File: src/rtl/pea_pkg.sv
// PE array shared types and constants.
// Used by the accumulator and the PE config registers.
package pea_pkg;

  localparam int N_BITS    = 32;
  localparam int ACC_CNT_W = 8;

  typedef enum logic {
    ACC_IDLE,
    ACC_RUN
  } acc_state_t;

endpackage

File: src/rtl/pe_accumulator.sv
// Windowed accumulator behind the PE functional unit.
// Sums acc_len valid samples, emits one registered sum per window.
module pe_accumulator
  import pea_pkg::*;
#(
  parameter int N_BITS = pea_pkg::N_BITS,
  parameter int CNT_W  = ACC_CNT_W
) (
  input  logic              clk_i,
  input  logic              rst_n_i,
  input  logic              en_i,
  input  logic              clear_i,
  input  logic [CNT_W-1:0]  acc_len_i,
  input  logic [N_BITS-1:0] data_i,
  input  logic              valid_i,
  output logic [N_BITS-1:0] acc_o,
  output logic              acc_valid_o,
  output logic              ovf_o,
  output logic              busy_o
);

  acc_state_t        state_q, state_d;
  logic [CNT_W-1:0]  count_q, count_d;
  logic [CNT_W-1:0]  len_q, len_d;
  logic [N_BITS-1:0] sum_q, sum_d;
  logic              ovf_win_q, ovf_win_d;

  logic [N_BITS-1:0] acc_q;
  logic              acc_valid_q;
  logic              ovf_q;

  logic [N_BITS-1:0] sum_add;
  logic              add_ovf;
  logic [CNT_W-1:0]  cnt_inc;
  logic              accept;
  logic              emit;
  logic [N_BITS-1:0] emit_sum;
  logic              emit_ovf;

  // Next-sum, overflow detect and window FSM next state.
  always_comb begin
    sum_add   = sum_q + data_i;
    add_ovf   = (sum_q[N_BITS-1] == data_i[N_BITS-1]) &&
                (sum_add[N_BITS-1] != sum_q[N_BITS-1]);
    cnt_inc   = count_q + CNT_W'(1);
    accept    = en_i & valid_i & ~clear_i;
    state_d   = state_q;
    count_d   = count_q;
    len_d     = len_q;
    sum_d     = sum_q;
    ovf_win_d = ovf_win_q;
    emit      = 1'b0;
    emit_sum  = sum_add;
    emit_ovf  = ovf_win_q | add_ovf;
    if (clear_i) begin
      state_d   = ACC_IDLE;
      count_d   = '0;
      sum_d     = '0;
      ovf_win_d = 1'b0;
    end else if (accept) begin
      unique case (state_q)
        ACC_IDLE: begin
          len_d     = acc_len_i;
          sum_d     = data_i;
          ovf_win_d = 1'b0;
          if (acc_len_i <= CNT_W'(1)) begin
            emit     = 1'b1;
            emit_sum = data_i;
            emit_ovf = 1'b0;
            count_d  = '0;
          end else begin
            count_d = CNT_W'(1);
            state_d = ACC_RUN;
          end
        end
        ACC_RUN: begin
          sum_d     = sum_add;
          count_d   = cnt_inc;
          ovf_win_d = ovf_win_q | add_ovf;
          if (cnt_inc == len_q) begin
            emit    = 1'b1;
            count_d = '0;
            state_d = ACC_IDLE;
          end
        end
        default: state_d = ACC_IDLE;
      endcase
    end
  end

  // Window state, element counter, running sum.
  always_ff @(posedge clk_i or negedge rst_n_i) begin
    if (!rst_n_i) begin
      state_q   <= ACC_IDLE;
      count_q   <= '0;
      len_q     <= '0;
      sum_q     <= '0;
      ovf_win_q <= 1'b0;
    end else begin
      state_q   <= state_d;
      count_q   <= count_d;
      len_q     <= len_d;
      sum_q     <= sum_d;
      ovf_win_q <= ovf_win_d;
    end
  end

  // Result registers: strobe one cycle, value/flag held until next emit.
  always_ff @(posedge clk_i or negedge rst_n_i) begin
    if (!rst_n_i) begin
      acc_q       <= '0;
      acc_valid_q <= 1'b0;
      ovf_q       <= 1'b0;
    end else begin
      acc_valid_q <= emit;
      if (emit) begin
        acc_q <= emit_sum;
        ovf_q <= emit_ovf;
      end
    end
  end

  assign acc_o       = acc_q;
  assign acc_valid_o = acc_valid_q;
  assign ovf_o       = ovf_q;
  assign busy_o      = (state_q == ACC_RUN);

endmodule

File: config.mk
export PLATFORM = asap7
export DESIGN_NAME = pe_accumulator
export DESIGN_NICKNAME = d
export VERILOG_FILES = /design/src/rtl/pea_pkg.sv /design/src/rtl/pe_accumulator.sv
export SDC_FILE = /design/constraint.sdc
export NUM_CORES = 1
export LEC_CHECK = 0
export ABC_AREA = 1
export ABC_CLOCK_PERIOD_IN_PS = 770
export BUFFER_PORTS_ARGS = -buffer_cell BUFx2_ASAP7_75t_R
export CAP_MARGIN = 10
export CELL_PAD_IN_SITES_DETAIL_PLACEMENT = 0
export CELL_PAD_IN_SITES_GLOBAL_PLACEMENT = 1
export CORE_ASPECT_RATIO = 1.1
export CORE_MARGIN = 2
export CORE_UTILIZATION = 48
export CORNER = WC
export DETAILED_ROUTE_END_ITERATION = 16
export PLACE_DENSITY_LB_ADDON = 0.1
export SYNTH_ARGS = -nofsm -noshare
export SYNTH_HDL_FRONTEND = slang
export SYNTH_SLANG_ARGS = --single-unit
File: constraint.sdc
# times in ps, capacitances in fF
create_clock -name clk_i -period 770 [get_ports clk_i]
set_clock_uncertainty 5 [all_clocks]
set_input_delay 38.5 -clock clk_i [delete_from_list [all_inputs] [get_ports clk_i]]
set_output_delay 38.5 -clock clk_i [all_outputs]
set_load 0.5 [all_outputs]
==> flow_metrics.env, run 1 <==
export IMPL_status="complete, no violations"
export IMPL_clk_latency_ps=100
export IMPL_rows=60
export IMPL_core_um2=243
export IMPL_grt_pass1_wl_um=4220
export IMPL_drv_cap=0
export IMPL_synth_main_ff_cell="DFFASRHQNx1"
export IMPL_routed_via_count=8652
export IMPL_fin_setup_tns_ps=0
export IMPL_layout_setup_ws_ps=104
export IMPL_firstDrtPassIters=6
export IMPL_ys_ff_latch=84
export IMPL_initial_utilization_pct=49.4
export IMPL_n_fill_cell=1446
export IMPL_holdWs_ps=4.88
export IMPL_async_reset_ff_share_pct=100
export IMPL_syn_inst=992
export IMPL_rsz0062_at_grt="false"
export IMPL_mappedNetlistArea_um2=120
export IMPL_wl_m4_um=163
export IMPL_place_congestion=0.590
export IMPL_finalHoldViolCount=0
export IMPL_clockBufferDepth=2
export IMPL_grt_ovfl_total=0
export IMPL_first_iter_violations=180
export IMPL_insertedDiodeCount=0
export IMPL_wl_per_cell_um=2.00
export IMPL_die_w_um=19.1
export IMPL_cp_required_ps=834
export IMPL_slew_viol_final=0
export IMPL_grt_max_degree=45
export IMPL_dp_cells=1245
export IMPL_numCtsBuffers=9
export IMPL_synth_common_cells="NAND2x1, INVx1, OAI21x1, NOR2x1, DFFASRHQNx1"
export IMPL_portBuffers=79
export IMPL_end_kind="flop"
export IMPL_wirelength_um=2650
export IMPL_post_place_ws_ps=110
export IMPL_die_h_um=20.6
export IMPL_start_kind="flop"
export IMPL_cts_root_buf="BUFx4"
export IMPL_tightest_slew_ps=215
export IMPL_fin_nets=1246
export IMPL_vdd_drop_max_mv=1.14
export IMPL_post_route_period_util_pct=86.5
export IMPL_post_dp_hpwl_um=2110
export IMPL_critPathMaxFanout=31
export IMPL_avgViaCountPerCell=6.53
export IMPL_clk_pin_slew_ps=48
export IMPL_setup_violations=0
export IMPL_power_density_nw_per_um2=2050
export IMPL_cts_hold_buf=51
export IMPL_wl_m3_um=1380
export IMPL_hold_path_class="in -> reg"
export IMPL_synth_top_area_cell="DFFASRHQNx1"
export IMPL_fmax_mhz=1500
export IMPL_slew_headroom_pct=32.8
export IMPL_cts_sinks=84
export IMPL_wl_m2_um=1030
export IMPL_syn2layout_area_growth_pct=14.7
export IMPL_drtAntennaViolNets=0
export IMPL_pin_count=80
export IMPL_synth_most_common_cell="NAND2x1"
export IMPL_post_cts_setup_buffers=0
export IMPL_path_class="reg -> reg"
export IMPL_yosys_warnings=1
export IMPL_period_needed_ps=666
export IMPL_synth_area_per_cell_um2=0.121
export IMPL_die_area_um2=393
export IMPL_cts_tree="built"
export IMPL_cts_htree_levels=3
export IMPL_drc=0
export IMPL_synth_cell_types=35
export IMPL_grt_pass1_vias=8132
export IMPL_grt_usage_pct=8.22
export IMPL_ys_seq_area_share_pct=26.5
export IMPL_final_cell_count_no_fill=1325
export IMPL_drive_above_1_share_pct=28.0
export IMPL_final_util_pct=56.7
export IMPL_worstPathArrival_ps=730
export IMPL_yosys_top_cells_area="DFFASRHQNx1, NAND2x1, OAI21x1, NOR2x1, XOR2x2"
export IMPL_synth_top_area_share_pct=26.5
export IMPL_p_leak_uw=1.43
[sequential cells by signal, indices dropped and copies added (netlist names)]
name         count
ovf_win_q        1
sum_q           32
busy_o           1
len_q            8
acc_o           32
count_q          8
ovf_o            1
acc_valid_o      1
[worst max-delay path: stages (launching register included)]
cell and delay [ps]:
DFFASRHQNx1 155, NOR3x2 65, NAND3x2 46, NOR2x2 32, XOR2x2 64, XOR2x2 45, NOR2x1 21, NAND3x1 17
AOI21x1 42, BUFx6f 72, NAND2x1 38, NAND2x2 21
[cell usage in the layout, fill, tap and decap left out, drive strengths merged, types with 4 or more instances in the layout]
cell type / instances
AND2: 43
AND3: 18
AO21: 41
AO221: 15
AO32: 5
AOI21: 63
AOI22: 12
BUF: 166
DFFASRHQN: 84
INV: 158
NAND2: 177
NAND3: 9
NOR2: 108
OA21: 5
OAI21: 115
OR2: 4
OR3: 6
TIEHI: 84
XNOR2: 27
XOR2: 54
[routing by layer]
layer | vias up | track usage (%) | share of wire, %
M7 | - | 0 | 0
M6 | 0 | 0 | 0
M5 | 0 | 1.85 | 2.9
M4 | 70 | 1.62 | 6.2
M3 | 326 | 17.7 | 52
M2 | 4799 | 18.5 | 39
M1 | 3457 | - | -
[report_power, final]
| group | internal [uW] | switching, uW | total (uW) |
|---|---|---|---|
| Sequential | 80.3 | 7.03 | 87.5 |
| Combinational | 56.9 | 70.9 | 129 |
| Clock | 22.3 | 43.3 | 65.7 |
[path summary, 6_finish.rpt]
kind	startpoint	endpoint	slack [ps]	depth (start not counted)
setup / recovery	count_q[0]	acc_o[10]	104	11
min in group asynchronous	rst_n_i	sum_q[13]	37	5
hold reg to reg	ovf_o	ovf_o	78	1
setup reg to reg	count_q[0]	acc_o[10]	104	11
hold / removal	data_i[26]	sum_q[26]	5	3
max in group asynchronous	rst_n_i	len_q[0]	648	5
[logic make-up after synthesis]
family,share of synthesized area [%]
simple gates,29.0
compound gates,24.7
buf+inv,8.67
flops,26.5
xor+xnor,10.8
fa+ha+maj,0.279
other cells,0.0364
[through the flow]
stage / cell area [um2] / total power, uW
after CTS: 137 / 284
after detailed placement: 131 / 215
after floorplan: 124 / 191
after global routing: 138 / 296
final: 138 / 282
after global placement: 131 / 215
[layout make-up]
cell class              count  area (um2)  area share [%]
well taps                 120        3.50            2.54
clock buffers               9       0.919           0.666
tie cells                  84        3.67            2.66
flip-flops and latches     84        31.8            23.1
inverters                 154        6.79            4.93
multi-input cells         710        77.9            56.5
repair buffers            157        11.8            8.54
clock inverters             7        1.44            1.05
Note: power is estimated with default switching activity, not from simulation.
==> run 2, diff against run 1 <==
Settings changed: CELL_PAD_IN_SITES_DETAIL_PLACEMENT 0 to unset, CELL_PAD_IN_SITES_GLOBAL_PLACEMENT 1 to unset, CORE_UTILIZATION 48 to 58, PLACE_DENSITY set to 0.8, PLACE_DENSITY_LB_ADDON 0.1 to unset.
==> flow_metrics.env, run 2 (synthesis gave the netlist of run 1 again) <==
export IMPL_clk_latency_ps=100
export IMPL_initial_utilization_pct=59.3
export IMPL_crit_start="count_q[0]"
export IMPL_start_kind="flop"
export IMPL_switchingPower_uw=119
export IMPL_cp_depth=13
export IMPL_fmax_mhz=1490
export IMPL_holdWs_ps=4.78
export IMPL_setup_violations=0
export IMPL_cp_top_family="simple AND/OR/NAND/NOR gates"
export IMPL_cts_root_buf="BUFx4"
export IMPL_status="complete, no violations"
export IMPL_power_frac_clock_pct=23.5
export IMPL_die_h_um=19.1
export IMPL_drtAntennaViolNets=0
export IMPL_insertedDiodeCount=0
export IMPL_grt_usage_pct=8.84
export IMPL_internal_power_uw=161
export IMPL_drive_above_1_share_pct=27.4
export IMPL_path_class="reg -> reg"
export IMPL_place_congestion=0.603
export IMPL_period_needed_ps=672
export IMPL_end_kind="flop"
export IMPL_cts_htree_levels=3
export IMPL_post_route_period_util_pct=87.2
export IMPL_fin_nets=1237
export IMPL_core_um2=203
export IMPL_post_cts_setup_buffers=0
export IMPL_wirelength_um=2460
export IMPL_clk_pin_slew_ps=44
export IMPL_die_area_um2=339
export IMPL_drv_cap=0
export IMPL_crit_slowest_cell="DFFASRHQNx1"
export IMPL_final_cell_mix="NAND2x1, INVx1, BUFx2, OAI21x1, NOR2x1"
export IMPL_first_iter_violations=263
export IMPL_post_dp_hpwl_um=1950
export IMPL_slew_viol_final=0
export IMPL_drc=0
export IMPL_slew_headroom_pct=24.4
export IMPL_grt_max_degree=43
export IMPL_syn2layout_area_growth_pct=13.5
export IMPL_power_share_switching_pct=42.2
export IMPL_finalHoldViolCount=0
export IMPL_hold_path_class="in -> reg"
export IMPL_post_cts_resized=0
export IMPL_power_density_nw_per_um2=2060
export IMPL_cts_tree="built"
export IMPL_final_util_pct=67.3
export IMPL_cts_sinks=84
export IMPL_p_seq_share_pct=31.1
export IMPL_portBuffers=79
export IMPL_tightest_slew_ps=242
export IMPL_clockBufferDepth=2
export IMPL_grt_ovfl_total=0
export IMPL_rows=55
export IMPL_final_cell_count_no_fill=1306
export IMPL_final_area_um2=137
export IMPL_grt_pass1_vias=8197
export IMPL_dp_cells=1233
export IMPL_reg2reg_depth=13
export IMPL_cp_slowest_stage_delay_ps=156
export IMPL_endpoint="acc_o[10]"
export IMPL_power_frac_comb_pct=45.4
export IMPL_fin_setup_tns_ps=0
export IMPL_cp_required_ps=835
export IMPL_placedInstanceArea_um2=130
export IMPL_firstDrtPassIters=4
export IMPL_layout_commonest_cell="NAND2x1"
export IMPL_reg2reg_slack_ps=98
export IMPL_rsz0062_at_grt="false"
export IMPL_numCtsBuffers=9
export IMPL_grt_pass1_wl_um=3970
export IMPL_cp_cell_sequence="NOR3x2, NAND3x2, NOR2x2, NAND3x1, INVx1, OAI21x1, NAND2x1, INVx1, NOR2x1, AOI21x1, BUFx2, OAI21x1, NAND2x2"
export IMPL_die_w_um=17.7
export IMPL_wl_per_cell_um=1.89
export IMPL_rr_startpoint="count_q[0]"
export IMPL_worstPathArrival_ps=737
export IMPL_vdd_drop_max_mv=0.788
export IMPL_pin_count=80
export IMPL_critPathMaxFanout=13
export IMPL_cp_num_buf_inv=3
export IMPL_p_leak_uw=1.41
export IMPL_routed_via_count=8794
export IMPL_timing_rr_end="acc_o[10]"
export IMPL_avgViaCountPerCell=6.73
## run 2: worst min-delay path by stage
stage | to | from | cells past startpoint
2_1_floorplan | acc_o[0] | rst_n_i | 0
3_3_place_gp | len_q[0] | acc_len_i[0] | 2
3_5_place_dp | len_q[0] | acc_len_i[0] | 2
4_1_cts | sum_q[2] | data_i[2] | 3
5_1_grt | sum_q[8] | data_i[8] | 3
6_report | sum_q[20] | data_i[20] | 4
## run 2: power by group through the flow
stage / Clock [uW] / Sequential (uW) / Combinational, uW
floorplan: 0 / 88.0 / 103
global placement: 0 / 89.6 / 123
detailed placement: 0 / 89.7 / 124
CTS: 67.0 / 87.6 / 128
global route: 70.3 / 88.1 / 135
finish: 66.1 / 87.5 / 128
## run 2: cell type report
class	count	area [um2]
multi-input combinational	710	77.9
fill	1163	66.4
sequential	84	31.8
timing repair buffer	148	10.9
inverter	154	6.79
tie	84	3.67
tap	110	3.21
clock buffer	10	1.09
clock inverter	6	1.09
## run 2: metal layers
layer,GRT usage [%],vias up,wire (um)
M7,0,-,0
M6,0,0,0
M5,2.01,0,75
M4,1.60,74,194
M3,19.5,446,1320
M2,19.4,4835,875
M1,-,3439,-
## run 2: metrics by stage
step,power (uW),setup slack [ps]
4_1_cts,282,105
2_1_floorplan,191,186
3_5_place_dp,214,109
6_report,281,98.2
3_3_place_gp,213,123
5_1_grt,293,67.5
## run 2: tightest hold or removal path: stages
cell and delay (ps):
BUFx2 23, BUFx2 39, AOI22x1 22, OAI21x1 13
## run 2: what timing repair did
| item | 4_1_cts | 5_1_grt |
|---|---|---|
| endpoints found under the setup margin | 0 | 0 |
| hold endpoints to repair | 93 | 10 |
| hold buffers | 48 | 9 |
==> run 3, diff against run 2 <==
Settings changed: PLACE_DENSITY 0.8 to 0.89.
==> flow_metrics.env, run 3 (synthesis gave the netlist of run 1 again) <==
export IMPL_cp_num_buf_inv=1
export IMPL_final_cell_mix="NAND2x1, INVx1, BUFx2, OAI21x1, NOR2x1"
export IMPL_fin_nets=1222
export IMPL_final_area_um2=135
export IMPL_wl_m3_um=1300
export IMPL_setup_violations=0
export IMPL_hold_path_class="in -> reg"
export IMPL_numCtsBuffers=9
export IMPL_pin_count=80
export IMPL_tightest_slew_ps=244
export IMPL_final_cell_count_no_fill=1289
export IMPL_syn2layout_area_growth_pct=11.9
export IMPL_wirelength_um=2430
export IMPL_status="complete, no violations"
export IMPL_clockBufferDepth=2
export IMPL_rr_startpoint="count_q[0]"
export IMPL_end_kind="flop"
export IMPL_cts_sinks=84
export IMPL_first_iter_violations=170
export IMPL_vdd_drop_max_mv=0.816
export IMPL_slew_viol_final=0
export IMPL_p_leak_uw=1.39
export IMPL_dp_cells=1230
export IMPL_cts_htree_levels=3
export IMPL_clk_latency_ps=98
export IMPL_wl_m2_um=800
export IMPL_avgViaCountPerCell=6.81
export IMPL_power_density_nw_per_um2=2000
export IMPL_rows=55
export IMPL_fmax_mhz=1500
export IMPL_p_seq_share_pct=32.6
export IMPL_post_route_period_util_pct=86.7
export IMPL_final_util_pct=66.3
export IMPL_cts_root_buf="BUFx4"
export IMPL_grt_pass1_wl_um=3950
export IMPL_drv_cap=0
export IMPL_finalHoldViolCount=0
export IMPL_die_area_um2=339
export IMPL_path_class="reg -> reg"
export IMPL_clk_pin_slew_ps=38
export IMPL_routed_via_count=8781
export IMPL_wl_m4_um=222
export IMPL_power_share_switching_pct=41.4
export IMPL_start_kind="flop"
export IMPL_crit_top_cell="XOR2x2"
export IMPL_layout_commonest_cell="NAND2x1"
export IMPL_grt_max_degree=58
export IMPL_grt_pass1_vias=8227
export IMPL_portBuffers=79
export IMPL_insertedDiodeCount=0
export IMPL_core_um2=203
export IMPL_cts_hold_buf=42
export IMPL_post_dp_hpwl_um=1930
export IMPL_period_needed_ps=667
export IMPL_place_congestion=0.599
export IMPL_firstDrtPassIters=4
export IMPL_post_cts_resized=0
export IMPL_cp_cell_sequence="NOR3x2, NAND3x2, NOR2x2, XOR2x2, XOR2x2, NAND2x1, NOR2x1, AOI21x1, BUFx5, OAI21x1, NAND2x2"
export IMPL_fin_setup_tns_ps=0
export IMPL_cts_tree="built"
export IMPL_cp_required_ps=831
export IMPL_initial_utilization_pct=59.3
export IMPL_wl_per_cell_um=1.88
export IMPL_drtAntennaViolNets=0
export IMPL_post_cts_setup_buffers=0
export IMPL_drc=0
export IMPL_crit_start="count_q[0]"
export IMPL_power_frac_comb_pct=47.1
export IMPL_rsz0062_at_grt="false"
export IMPL_switchingPower_uw=112
export IMPL_slew_headroom_pct=23.8
export IMPL_grt_usage_pct=8.79
export IMPL_drive_above_1_share_pct=26.4
export IMPL_hp_start="data_i[17]"
export IMPL_cp_top_family="simple AND/OR/NAND/NOR gates"
export IMPL_cp_slowest_stage_delay_ps=152
export IMPL_placedInstanceArea_um2=130
export IMPL_internal_power_uw=157
export IMPL_worstPathArrival_ps=728
export IMPL_die_w_um=17.7
export IMPL_grt_ovfl_total=0
export IMPL_die_h_um=19.1
export IMPL_critPathMaxFanout=33
export IMPL_power_frac_clock_pct=20.4
export IMPL_crit_slowest_cell="DFFASRHQNx1"
run 3: final timing paths:
path                              to  slack [ps]  cells past startpoint
max                        acc_o[18]         103                     11
min                        sum_q[17]           4                      4
max reg2reg                acc_o[18]         103                     11
min reg2reg                    ovf_o          80                      1
max in group asynchronous  sum_q[16]         549                      4
min in group asynchronous   acc_o[3]          17                      3
run 3: final cells by class:
cell class | instances | area [um2]
multi-input cells | 710 | 77.9
fillers | 1033 | 68.3
flip-flops and latches | 84 | 31.8
repair buffers | 133 | 9.84
inverters | 154 | 6.79
tie cells | 84 | 3.67
well taps | 110 | 3.21
clock buffers | 12 | 1.14
clock inverters | 2 | 0.160
run 3: through the flow:
step	power [uW]	hold WS (ps)	setup WS, ps
after floorplan	191	5.25	186
after global placement	212	70.2	125
after global routing	280	0.141	81.3
after CTS	270	0.238	111
after detailed placement	214	71.7	114
final	270	3.91	103
run 3: worst reg2reg max path, stage delays in order (launching register included):
cell and delay, ps:
DFFASRHQNx1 152, NOR3x2 65, NAND3x2 48, NOR2x2 33
XOR2x2 64, XOR2x2 45, NAND2x1 21, NOR2x1 28
AOI21x1 22, BUFx5 76, OAI21x1 51, NAND2x2 27
run 3: per-layer routing:
metal  track usage, %  up-vias  part of all wire [%]
M1                  -     3407                     -
M2               18.3     4754                    33
M3               19.9      521                    54
M4               1.50       95                   9.1
M5               2.53        2                   4.0
M6                  0        2                     0
M7              0.100        -                 0.082
run 3: power by group through the flow:
stage                     registers, uW  clock network (uW)  logic (uW)
final                              87.8                54.9         127
after detailed placement           89.8                   0         124
after global placement             89.5                   0         122
after global routing               88.4                58.1         134
after floorplan                    88.0                   0         103
after CTS                          87.8                54.8         127
